--- src/rtl/rv_div_seq.sv ---
// rv_div_seq: sequential RV32M divider for DIV/DIVU/REM/REMU.
// Radix-2 restoring division retires one quotient bit per clock on operand magnitudes.
// Signs are applied when the result is registered.
// Divide-by-zero and signed overflow produce fixed results.
// With EARLY_OUT set, those cases take a single CALC step instead of WIDTH steps.
// The ce_i/ce_o strobe handshake matches the execute-stage multiplier.
//
// state  | meaning
// -------+---------------------------------------------------------------
// S_IDLE | waiting for ce_i; busy_o low; ce_o strobes here after DONE
// S_CALC | one restoring iteration per edge, count runs WIDTH-1 down to 0
// S_DONE | final sign fix-up; result_o and ce_o load on the exit edge
module rv_div_seq #(
    parameter int WIDTH     = 32,
    parameter bit EARLY_OUT = 1'b1
) (
    input  logic             clk_i,
    input  logic             rst_ni,
    input  logic             ce_i,
    input  logic             kill_i,
    input  logic [1:0]       op_i,
    input  logic [WIDTH-1:0] op1_i,
    input  logic [WIDTH-1:0] op2_i,
    output logic             busy_o,
    output logic             ce_o,
    output logic [WIDTH-1:0] result_o
);

    localparam int CW = (WIDTH > 1) ? $clog2(WIDTH) : 1;
    localparam logic [WIDTH-1:0] MIN_INT  = {1'b1, {(WIDTH-1){1'b0}}};
    localparam logic [WIDTH-1:0] ALL_ONES = '1;

    typedef enum logic [1:0] {
        S_IDLE = 2'd0,
        S_CALC = 2'd1,
        S_DONE = 2'd2
    } state_t;

    state_t state;
    state_t state_nxt;

    logic [CW-1:0]    count;
    logic [WIDTH-1:0] rem;
    logic [WIDTH-1:0] quo;
    logic [WIDTH-1:0] divisor;
    logic [WIDTH-1:0] special_res;
    logic             op_rem;
    logic             neg_q;
    logic             neg_r;
    logic             special;

    logic             is_signed;
    logic             sign1;
    logic             sign2;
    logic             div_zero;
    logic             sgn_ovf;
    logic             start;
    logic [WIDTH-1:0] abs1;
    logic [WIDTH-1:0] abs2;
    logic [WIDTH-1:0] spec_val;

    logic [WIDTH:0]   shifted;
    logic [WIDTH:0]   diff;

    logic             finish;
    logic [WIDTH-1:0] q_fix;
    logic [WIDTH-1:0] r_fix;
    logic [WIDTH-1:0] final_res;

    // Operand decode: magnitudes, sign flags and the fixed special-case result.
    // The magnitude of MIN_INT wraps back to MIN_INT, which is 2^(WIDTH-1) read unsigned.
    always_comb begin
        is_signed = ~op_i[0];
        sign1     = is_signed & op1_i[WIDTH-1];
        sign2     = is_signed & op2_i[WIDTH-1];
        abs1      = sign1 ? ('0 - op1_i) : op1_i;
        abs2      = sign2 ? ('0 - op2_i) : op2_i;
        div_zero  = (op2_i == '0);
        sgn_ovf   = is_signed && (op1_i == MIN_INT) && (op2_i == ALL_ONES);
        if (op_i[1]) begin
            spec_val = div_zero ? op1_i : '0;
        end else begin
            spec_val = div_zero ? ALL_ONES : MIN_INT;
        end
        start     = (state == S_IDLE) && ce_i && !kill_i;
    end

    // One restoring step: shift in the next dividend bit, then trial-subtract the divisor.
    always_comb begin
        shifted = {rem, quo[WIDTH-1]};
        diff    = shifted - {1'b0, divisor};
    end

    // State register.
    always_ff @(posedge clk_i or negedge rst_ni) begin
        if (!rst_ni) begin
            state <= S_IDLE;
        end else begin
            state <= state_nxt;
        end
    end

    // Next-state logic; kill_i overrides everything and returns to idle.
    always_comb begin
        state_nxt = state;
        if (kill_i) begin
            state_nxt = S_IDLE;
        end else begin
            case (state)
                S_IDLE:  if (ce_i) state_nxt = S_CALC;
                S_CALC:  if (count == '0) state_nxt = S_DONE;
                S_DONE:  state_nxt = S_IDLE;
                default: state_nxt = S_IDLE;
            endcase
        end
    end

    // State outputs and the sign-corrected result.
    // Special cases bypass the sign fix-up entirely.
    always_comb begin
        busy_o = (state != S_IDLE);
        finish = (state == S_DONE) && !kill_i;
        q_fix  = neg_q ? ('0 - quo) : quo;
        r_fix  = neg_r ? ('0 - rem) : rem;
        if (special) begin
            final_res = special_res;
        end else begin
            final_res = op_rem ? r_fix : q_fix;
        end
    end

    // Datapath: capture on start, iterate in CALC, register the result on the DONE exit.
    always_ff @(posedge clk_i or negedge rst_ni) begin
        if (!rst_ni) begin
            count       <= '0;
            rem         <= '0;
            quo         <= '0;
            divisor     <= '0;
            special_res <= '0;
            op_rem      <= 1'b0;
            neg_q       <= 1'b0;
            neg_r       <= 1'b0;
            special     <= 1'b0;
            ce_o        <= 1'b0;
            result_o    <= '0;
        end else begin
            ce_o <= finish;
            if (finish) begin
                result_o <= final_res;
            end
            if (start) begin
                op_rem      <= op_i[1];
                neg_q       <= sign1 ^ sign2;
                neg_r       <= sign1;
                special     <= div_zero | sgn_ovf;
                special_res <= spec_val;
                divisor     <= abs2;
                quo         <= abs1;
                rem         <= '0;
                // Special operands get one CALC step so the early-out latency stays fixed.
                count       <= (EARLY_OUT && (div_zero || sgn_ovf)) ? '0 : CW'(WIDTH - 1);
            end else if (state == S_CALC) begin
                count <= count - CW'(1);
                if (!diff[WIDTH]) begin
                    rem <= diff[WIDTH-1:0];
                    quo <= {quo[WIDTH-2:0], 1'b1};
                end else begin
                    rem <= shifted[WIDTH-1:0];
                    quo <= {quo[WIDTH-2:0], 1'b0};
                end
            end
        end
    end

endmodule

--- config.mk ---
export PLATFORM = ihp-sg13g2
export DESIGN_NAME = rv_div_seq
export DESIGN_NICKNAME = d
export VERILOG_FILES = /design/src/rtl/rv_div_seq.sv
export SDC_FILE = /design/constraint.sdc
export NUM_CORES = 1
export LEC_CHECK = 0
export ABC_CLOCK_PERIOD_IN_PS = 7150
export BUFFER_PORTS_ARGS = -buffer_cell sg13g2_buf_2
export CAP_MARGIN = 20
export CORE_ASPECT_RATIO = 0.6
export CORE_MARGIN = 24
export CORE_UTILIZATION = 60
export DETAILED_ROUTE_END_ITERATION = 16
export GPL_TIMING_DRIVEN = 0
export HOLD_SLACK_MARGIN = 0.02
export PLACE_DENSITY_LB_ADDON = 0.3
export SYNTH_ARGS = -nofsm -noshare
export SYNTH_HDL_FRONTEND = slang
export SYNTH_SLANG_ARGS = --single-unit
--- constraint.sdc ---
create_clock -name clk_i -period 7.15 [get_ports clk_i]
set_input_delay 0.715 -clock clk_i [delete_from_list [all_inputs] [get_ports clk_i]]
set_output_delay 0.715 -clock clk_i [all_outputs]
set_load 0.02 [all_outputs]
==> impl_metrics.toml, run 1 <==
[logic_synthesis]
dominantRegCellSynth = "dfrbpq_1"
synth_area_leaders = "dfrbpq_1 37%, o21ai_1 8.9%, xnor2_1 6.4%"
syn_inst = 1627
syn_area_um2 = 22790
seq_area_frac_synth_pct = 36.97
syn_area_per_cell_um2 = 14.01
yosys-top-cells-count = "223 x o21ai_1, 172 x dfrbpq_1, 151 x nand2_1"
yosysWarnings = 1
ys_ff_latch = 172
yosys.cell_count.top_type = "o21ai_1"
synth_area_leader_cell = "dfrbpq_1"
netlist.area_leader.share_pct = 36.97
yosysUniqueCellTypes = 36
syn_nets = 1697

[global_routing]
grt_max_degree = 17
grt_use_total_pct = 13.76
grt_pass1_wl_um = 94560
antenna_found_initial = 0
grt_overflow = 0
first_global_vias = 13220

[timing]
setup_ws_ps = 3446
slew_headroom_pct = 77.43
fin_crit_sh_pct = 51.80
drv_fanout = 1
clock_skew_ps = 12.33
slew_violations = 0
min_period_ps = 3704
worstMarginPinSlew_ps = 565.8
fmax_mhz = 270.0
setup_viol = 0
fin_setup_tns_ps = 0
rsz0062_at_grt = "no"
hold_viol = 0

[floorplan]
dieArea_um2 = 59620
die_w_um = 299.6
coreArea_um2 = 37080
rows = 39
io_pins = 104
taps = 0
start_util_pct = 61.47
die_h_um = 199.0

[placed_design]
gp_congestion = 0.5386
port_buffers = 98
place_ws_ps = 3116
dpl.hpwl_um = 51560
placed_cells = 1863

[clocking]
worstSkewPairLatency_ps = 380
ctsHoldBuffers = 0
root_buffer = "buf_8"
cts_tree = "built"
cts_setup_buffers = 0
ctsResizeCount = 0
clk_pin_slew_worst_paths_ps = 30
numCtsBuffers = 49
h-tree-depth = 5
clock-sinks = 172
cts.path.max_buffers = 3

[setup_path]
path_class = "in -> reg"
critPathArrivalTime_ps = 3960
cp.required_ps = 7410
worst_setup_path_start_kind = "primary input"
critPathCaptureType = "flip-flop"
cp_max_fo = 8

[drt]
drtAntennaViolNets = 0
vias = 13320
drcViolationCount = 0
wl_per_cell_um = 32.95
finalWirelength_um = 63430
first_iter_violations = 988
drtPass1Iterations = 5
viasPerCell = 6.918

[hold_path]
hold_path.class = "reg -> reg"

[layout]
fin_cells = 1925
layout-drive-gt1-share_pct = 11.74
area_growth_pct = 15.21
final_nets = 1985
diodes = 0

[outcome]
status = "complete, but fails checks"
violations = "fanout limit"

[job]
max-cap-violations = 0

[pwr]
power_mw = 4.540
pwr_density_cell_nw_per_um2 = 172.9
vdd_drop_max_mv = 3.328
p_leak_nw = 844.2
[metal layers]
metal	vias up	global-route usage, %	routed length [um]	share of wire [%]
Metal1	6347	-	-	-
Metal2	6201	27.75	26000	41
Metal3	686	25.74	32190	51
Metal4	84	0.5025	3588	5.7
Metal5	-	1.049	1646	2.6
[registers in the layout (all words and copies together), names as in the netlist]
name / cells
ce_o: 1
count: 5
divisor: 32
neg_q: 1
neg_r: 1
op_rem: 1
quo: 32
rem: 32
result_o: 32
special: 1
special_res: 32
state: 2
[through the flow]
stage	cell area [um2]	util, %	hold slack, ps
final	26260	70.83	277.0
after global placement	23680	63.87	272.1
after detailed placement	24680	66.57	274.9
after global routing	26260	70.83	291.8
after floorplan	22790	-	262.9
after CTS	26250	70.81	281.8
[layout make-up]
class | count | area [um2]
clock buffers | 49 | 1504
flip-flops and latches | 172 | 8426
repair buffers | 237 | 1898
clock inverters | 12 | 65.32
inverters | 59 | 321.1
multi-input cells | 1229 | 12540
fillers | 1774 | 10820
plain buffers | 167 | 1508
[logic make-up (layout without fill, tap and decap cells)]
family | count (synthesis) | in the layout | share of synthesized area [%]
AOI/OAI and AO/OA | 387 | 387 | 16.65
xor gates and xnor gates | 152 | 152 | 9.680
buffers and inverters | 226 | 524 | 8.024
DFF | 172 | 172 | 36.97
muxes | 14 | 14 | 1.114
and+or+nand+nor | 676 | 676 | 27.57
[power breakdown]
group | total, mW | switching (mW) | internal, mW
clock | 1.01 | 0.340 | 0.669
combinational | 1.78 | 1.13 | 0.651
sequential | 1.75 | 0.116 | 1.63
total | 4.54 | 1.58 | 2.95
[layout by cell type (no fill, tap or decap), types with 8 or more instances in the layout]
cell	n
nor3_2	24
inv_1	71
a21o_1	33
nand2b_1	35
buf_4	13
or4_1	13
and2_1	16
buf_8	35
nor3_1	60
buf_1	264
xor2_1	51
a21oi_1	74
buf_16	19
nor2b_1	58
nand3b_1	8
a221oi_1	11
a22oi_1	40
buf_2	120
o21ai_1	223
nor4_1	16
nor2_1	98
or3_1	13
nand2_1	151
mux2_1	14
nand4_1	79
dfrbpq_1	172
xnor2_1	101
or2_1	14
nand3_1	78
[final timing paths]
kind	startpoint	to	slack, ps	cells after the start
min reg2reg	result_o[4]	result_o[4]	280	2
min	result_o[4]	result_o[4]	280	2
max in group asynchronous	rst_ni	result_o[3]	5540	6
max	op2_i[1]	special_res[0]	3450	18
min in group asynchronous	rst_ni	quo[1]	900	3
max reg2reg	rem[1]	quo[0]	3570	20
[critical path, cell delays in order]
cell and delay, ps:
buf_2 90, or4_1 250, nor4_2 180, nand4_1 290, nor4_2 240, nand4_1 270
or3_1 240, or4_1 210, buf_4 100, nor4_2 120, nand2b_2 100, nor4_2 290
nand2b_2 120, buf_8 130, buf_16 90, buf_1 270, nor3_2 160, a21o_1 100
Power figures use the tool's default switching activity.
==> run 2, diff against run 1 <==
- ABC_CLOCK_PERIOD_IN_PS: 7150 -> 3200
- CORE_UTILIZATION: 60 -> 56
- clock period: 7.15 -> 3.2 ns (I/O delays scaled with it)
==> impl_metrics.toml, run 2 (same netlist as run 1, synthesis figures left out) <==
[drt]
drcViolationCount = 0
first_iter_violations = 988
vias = 13530
drtAntennaViolNets = 0
viasPerCell = 6.858
drtPass1Iterations = 5
wl_per_cell_um = 33.68
finalWirelength_um = 66440

[outcome]
violations = "fanout limit"
status = "complete, but fails checks"

[timing]
setup_ws_ps = 8.266
hold_slack_ps = 150.1
slew_headroom_pct = 73.39
hold_viol = 0
fmax_mhz = 313.3
fin_crit_sh_pct = 99.74
min_period_ps = 3192
setup_viol = 0
clock_skew_ps = 8.974
drv_fanout = 1
slew_violations = 0
worstMarginPinSlew_ps = 667.2

[setup_path]
critPathArrivalTime_ps = 3450
reg2reg_slack_ps = 130
cpLargestDelayFamily = "buffers and inverters"
path_class = "in -> reg"
cp_max_fo = 5
crit_slowest_cell = "or4_1"
worst_setup_path_start_kind = "primary input"
cpMostUsedCell = "buf_1"
slowest_delay_ps = 240
critPathCaptureType = "flip-flop"
cp.required_ps = 3460
crit_buf_inv = 30

[placed_design]
port_buffers = 98
place_ws_ps = -612.4
placed_cells = 1865
dpl.hpwl_um = 52980
gp_congestion = 0.5303

[floorplan]
die_w_um = 308.5
rows = 40
io_pins = 104
coreArea_um2 = 39340
dieArea_um2 = 63010
taps = 0
die_h_um = 204.3
start_util_pct = 57.95

[clocking]
cts_tree = "built"
worstSkewPairLatency_ps = 380
h-tree-depth = 5
clk_pin_slew_worst_paths_ps = 30
clock-sinks = 172
numCtsBuffers = 49
root_buffer = "buf_8"
cts.path.max_buffers = 3

[pwr]
switchingPower_mw = 3.635
intPower_mw = 6.714
p_leak_nw = 950.2
power.share.sequential_pct = 37.8
pwr_density_cell_nw_per_um2 = 385.8
switching_share_pct = 35.12
comb_power_share_pct = 40.3
clockPowerShare_pct = 21.9
vdd_drop_max_mv = 9.488

[global_routing]
first_global_vias = 13220
grt_max_degree = 17
grt_use_total_pct = 13.41
antenna_found_initial = 0
grt_pass1_wl_um = 96980
grt_overflow = 0

[layout]
area_growth_pct = 17.70
post-route-util_pct = 68.21
fin_cells = 1973
layout-drive-gt1-share_pct = 13.48
diodes = 0
most-common-layout-cells = "282 x buf_1, 223 x o21ai_1, 172 x dfrbpq_1, 150 x nand2_1, 141 x buf_2"
final_nets = 2033
nFillCells = 1934
final_common_cell = "buf_1"

[hold_path]
hold_path.class = "in -> reg"

[job]
max-cap-violations = 0
-- run 2: metal layers --
layer   vias up  GRT usage [%]  wire length, um
Metal1     6436              -                -
Metal2     6217          27.08            27150
Metal3      786          24.74            32890
Metal4       91         0.3587             4149
Metal5        -          1.458             2246
-- run 2: worst paths after layout --
path / start / to / cells past startpoint
setup / recovery: op2_i[1] / divisor[12] / 37
hold / removal: op2_i[0] / divisor[0] / 2
setup reg to reg: rem[0] / result_o[31] / 18
hold reg to reg: result_o[1] / result_o[1] / 2
max in group asynchronous: rst_ni / result_o[28] / 5
min in group asynchronous: rst_ni / state[1] / 2
-- run 2: final cells by class --
type                    instances  area, um2  share of cell area (%)
plain buffers                 167       1510                   5.627
clock buffers                  49       1504                   5.606
flip-flops and latches        172       8426                   31.41
inverters                      59      321.1                   1.197
clock inverters                12      65.32                  0.2435
repair buffers                285       2375                   8.852
multi-input cells            1229      12630                   47.07
-- run 2: metrics by stage --
step                      TNS [ps]  power [mW]  instance area [um2]
after detailed placement    -22750       7.741                24700
after global placement       -7307       7.410                23680
final                            0       10.35                26830
after global routing        -382.8       10.74                26830
after floorplan                  0       6.477                22790
after CTS                        0       10.03                26370
-- run 2: worst register-to-register path: cells and delay by family, from the launching register on --
family	cells	stage delay, ps
compound gates	3	520
xor+xnor	1	110
buf+inv	5	640
flops	1	180
mux	1	170
simple gates	8	1290
-- run 2: power by group through the flow --
| stage | Sequential (mW) | Clock (mW) | Combinational [mW] |
|---|---|---|---|
| 2_1_floorplan | 3.88 | 0 | 2.60 |
| 3_3_place_gp | 3.92 | 0 | 3.49 |
| 3_5_place_dp | 3.92 | 0 | 3.82 |
| 4_1_cts | 3.90 | 2.25 | 3.88 |
| 5_1_grt | 3.95 | 2.36 | 4.44 |
| 6_report | 3.91 | 2.27 | 4.17 |
-- run 2: repair_timing --
action                     in CTS  in global routing
pin swaps                       6                 17
setup endpoints to repair      62                 61
hold endpoints to repair        0                  0
hold buffers                    0                  0
gates resized for setup         4                 37
setup buffers                   7                 40
==> run 3, diff against run 2 <==
--- a/config.mk
+++ b/config.mk
@@ -11,5 +11,5 @@
 export CORE_ASPECT_RATIO = 0.6
 export CORE_MARGIN = 24
-export CORE_UTILIZATION = 56
+export CORE_UTILIZATION = 52
 export DETAILED_ROUTE_END_ITERATION = 16
 export GPL_TIMING_DRIVEN = 0
==> constraint.sdc (replaced) <==
create_clock -name clk_i -period 3.2 [get_ports clk_i]
set_input_delay 0 -clock clk_i [delete_from_list [all_inputs] [get_ports clk_i]]
set_output_delay 0 -clock clk_i [all_outputs]
set_load 0.02 [all_outputs]
==> impl_metrics.toml, run 3 (same netlist as run 1, synthesis figures left out) <==
[clocking]
cts_tree = "built"
clock-sinks = 172
root_buffer = "buf_8"
numCtsBuffers = 49
h-tree-depth = 5
clk_pin_slew_worst_paths_ps = 30
cts.path.max_buffers = 3
worstSkewPairLatency_ps = 390

[job]
max-cap-violations = 0

[setup_path]
reg2reg_to = "result_o[31]"
reg2reg_slack_ps = 50
cp.required_ps = 3460
critPathArrivalTime_ps = 3410
critPathCaptureType = "flip-flop"
reg2reg_from = "quo[0]"
worst_setup_path_start_kind = "flip-flop"
path_class = "reg -> reg"
r2r_cells = 16
cp_max_fo = 6

[floorplan]
die_w_um = 318.3
rows = 42
io_pins = 104
coreArea_um2 = 42900
dieArea_um2 = 66900
taps = 0
die_h_um = 210.2
start_util_pct = 53.13

[timing]
min_period_ps = 3153
clock_skew_ps = 10.10
fin_crit_sh_pct = 98.53
hold_viol = 0
slew_headroom_pct = 72.04
slew_violations = 0
setup_viol = 0
worstMarginPinSlew_ps = 701.1
drv_fanout = 1
fmax_mhz = 317.2

[drt]
first_iter_violations = 1224
viasPerCell = 6.760
drcViolationCount = 0
drtPass1Iterations = 5
vias = 13740
wl_per_cell_um = 32.84
finalWirelength_um = 66740
drtAntennaViolNets = 0

[hold_path]
hold_path.class = "in -> reg"
whs_endpoint = "divisor[4]"
worstHoldPathCells = 5
hp-start = "op2_i[0]"

[pwr]
vdd_drop_max_mv = 23.97
power_mw = 10.40
p_leak_nw = 1130
intPower_mw = 6.776
pwr_density_cell_nw_per_um2 = 370.0
comb_power_share_pct = 40.6
switchingPower_mw = 3.624
switching_share_pct = 34.84
power.share.sequential_pct = 37.6
clockPowerShare_pct = 21.8

[global_routing]
first_global_vias = 13650
grt_max_degree = 17
grt_overflow = 0
grt_pass1_wl_um = 98500
grt_use_total_pct = 12.67
antenna_found_initial = 0

[layout]
post-route-util_pct = 65.52
layout-drive-gt1-share_pct = 12.75
final_common_cell = "buf_1"
diodes = 0
final_nets = 2092
most-common-layout-cells = "251 x buf_1, 223 x o21ai_1, 172 x dfrbpq_1, 151 x nand2_1, 136 x buf_2"
area_growth_pct = 23.31

[placed_design]
port_buffers = 98
dpl.hpwl_um = 52450
gp_congestion = 0.5350

[outcome]
status = "complete, but fails checks"
violations = "fanout limit"
[run 3: cell count changes in the layout (fill, tap and decap cells not counted), sizes merged]
cell,delta
dlygate4sd3,+97
buf,-38
[run 3: power groups by stage]
stage	combinational (mW)	clock, mW	sequential, mW
5_1_grt	4.50	2.36	3.95
4_1_cts	3.95	2.25	3.90
3_3_place_gp	3.49	0	3.92
6_report	4.22	2.26	3.92
3_5_place_dp	3.82	0	3.92
2_1_floorplan	2.60	0	3.88
[run 3: layer usage]
metal / routed length, um / vias to the layer above / part of all wire, % / track usage (%)
Metal1: - / 6554 / - / -
Metal2: 27670 / 6383 / 41 / 25.32
Metal3: 33710 / 715 / 51 / 24.20
Metal4: 4039 / 85 / 6.1 / 0.7226
Metal5: 1318 / - / 2.0 / 0.4460
[run 3: metrics by stage]
step | setup WS, ps | TNS, ps | area [um2] | instances | hold WS [ps]
finish | 47.02 | 0 | 28110 | 2032 | 71.39
global route | -78.43 | -1081 | 28110 | 2032 | 40.28
CTS | 6.075 | 0 | 27870 | 2024 | 44.12
detailed placement | -340.3 | -9589 | 24690 | 1864 | 198.2
global placement | -82.38 | -322.0 | 23680 | 1725 | 199.8
floorplan | 828.2 | 0 | 22790 | 1627 | 97.01
[run 3: what timing repair did]
| action | in CTS | in global routing |
|---|---|---|
| resized for setup | 2 | 32 |
| hold buffers | 97 | 0 |
| setup buffers | 2 | 8 |
| endpoints found under the hold margin | 99 | 0 |
| pin swaps | 2 | 14 |
| gates cloned | 0 | 0 |
| setup endpoints to repair | 31 | 65 |
[run 3: cell type report]
type / count / area, um2
inverters: 59 / 321.1
clock buffers: 49 / 1504
multi-input cells: 1229 / 12630
plain buffers: 167 / 1508
repair buffers: 344 / 3652
clock inverters: 12 / 65.32
flip-flops and latches: 172 / 8426
fillers: 2101 / 14790
[run 3: worst max-delay path by stage]
stage	startpoint	slack, ps	to
floorplan	divisor[5]	830	rem[18]
global placement	op1_i[0]	-80	special
detailed placement	rem[1]	-340	quo[0]
CTS	rem[3]	6	rem[23]
global route	rem[4]	-80	rem[23]
finish	quo[0]	50	result_o[31]
[run 3: worst max-delay path, cell delays in order (launching register included)]
cell	delay (ps)
dfrbpq_1	170
buf_2	100
or3_1	140
buf_1	140
nor4_2	230
nand4_1	300
nor4_2	280
nand2_1	230
or4_1	210
buf_1	120
nor4_1	250
nand2b_1	140
o21ai_1	130
xnor2_1	150
o21ai_1	90
o21ai_1	200
mux2_1	140
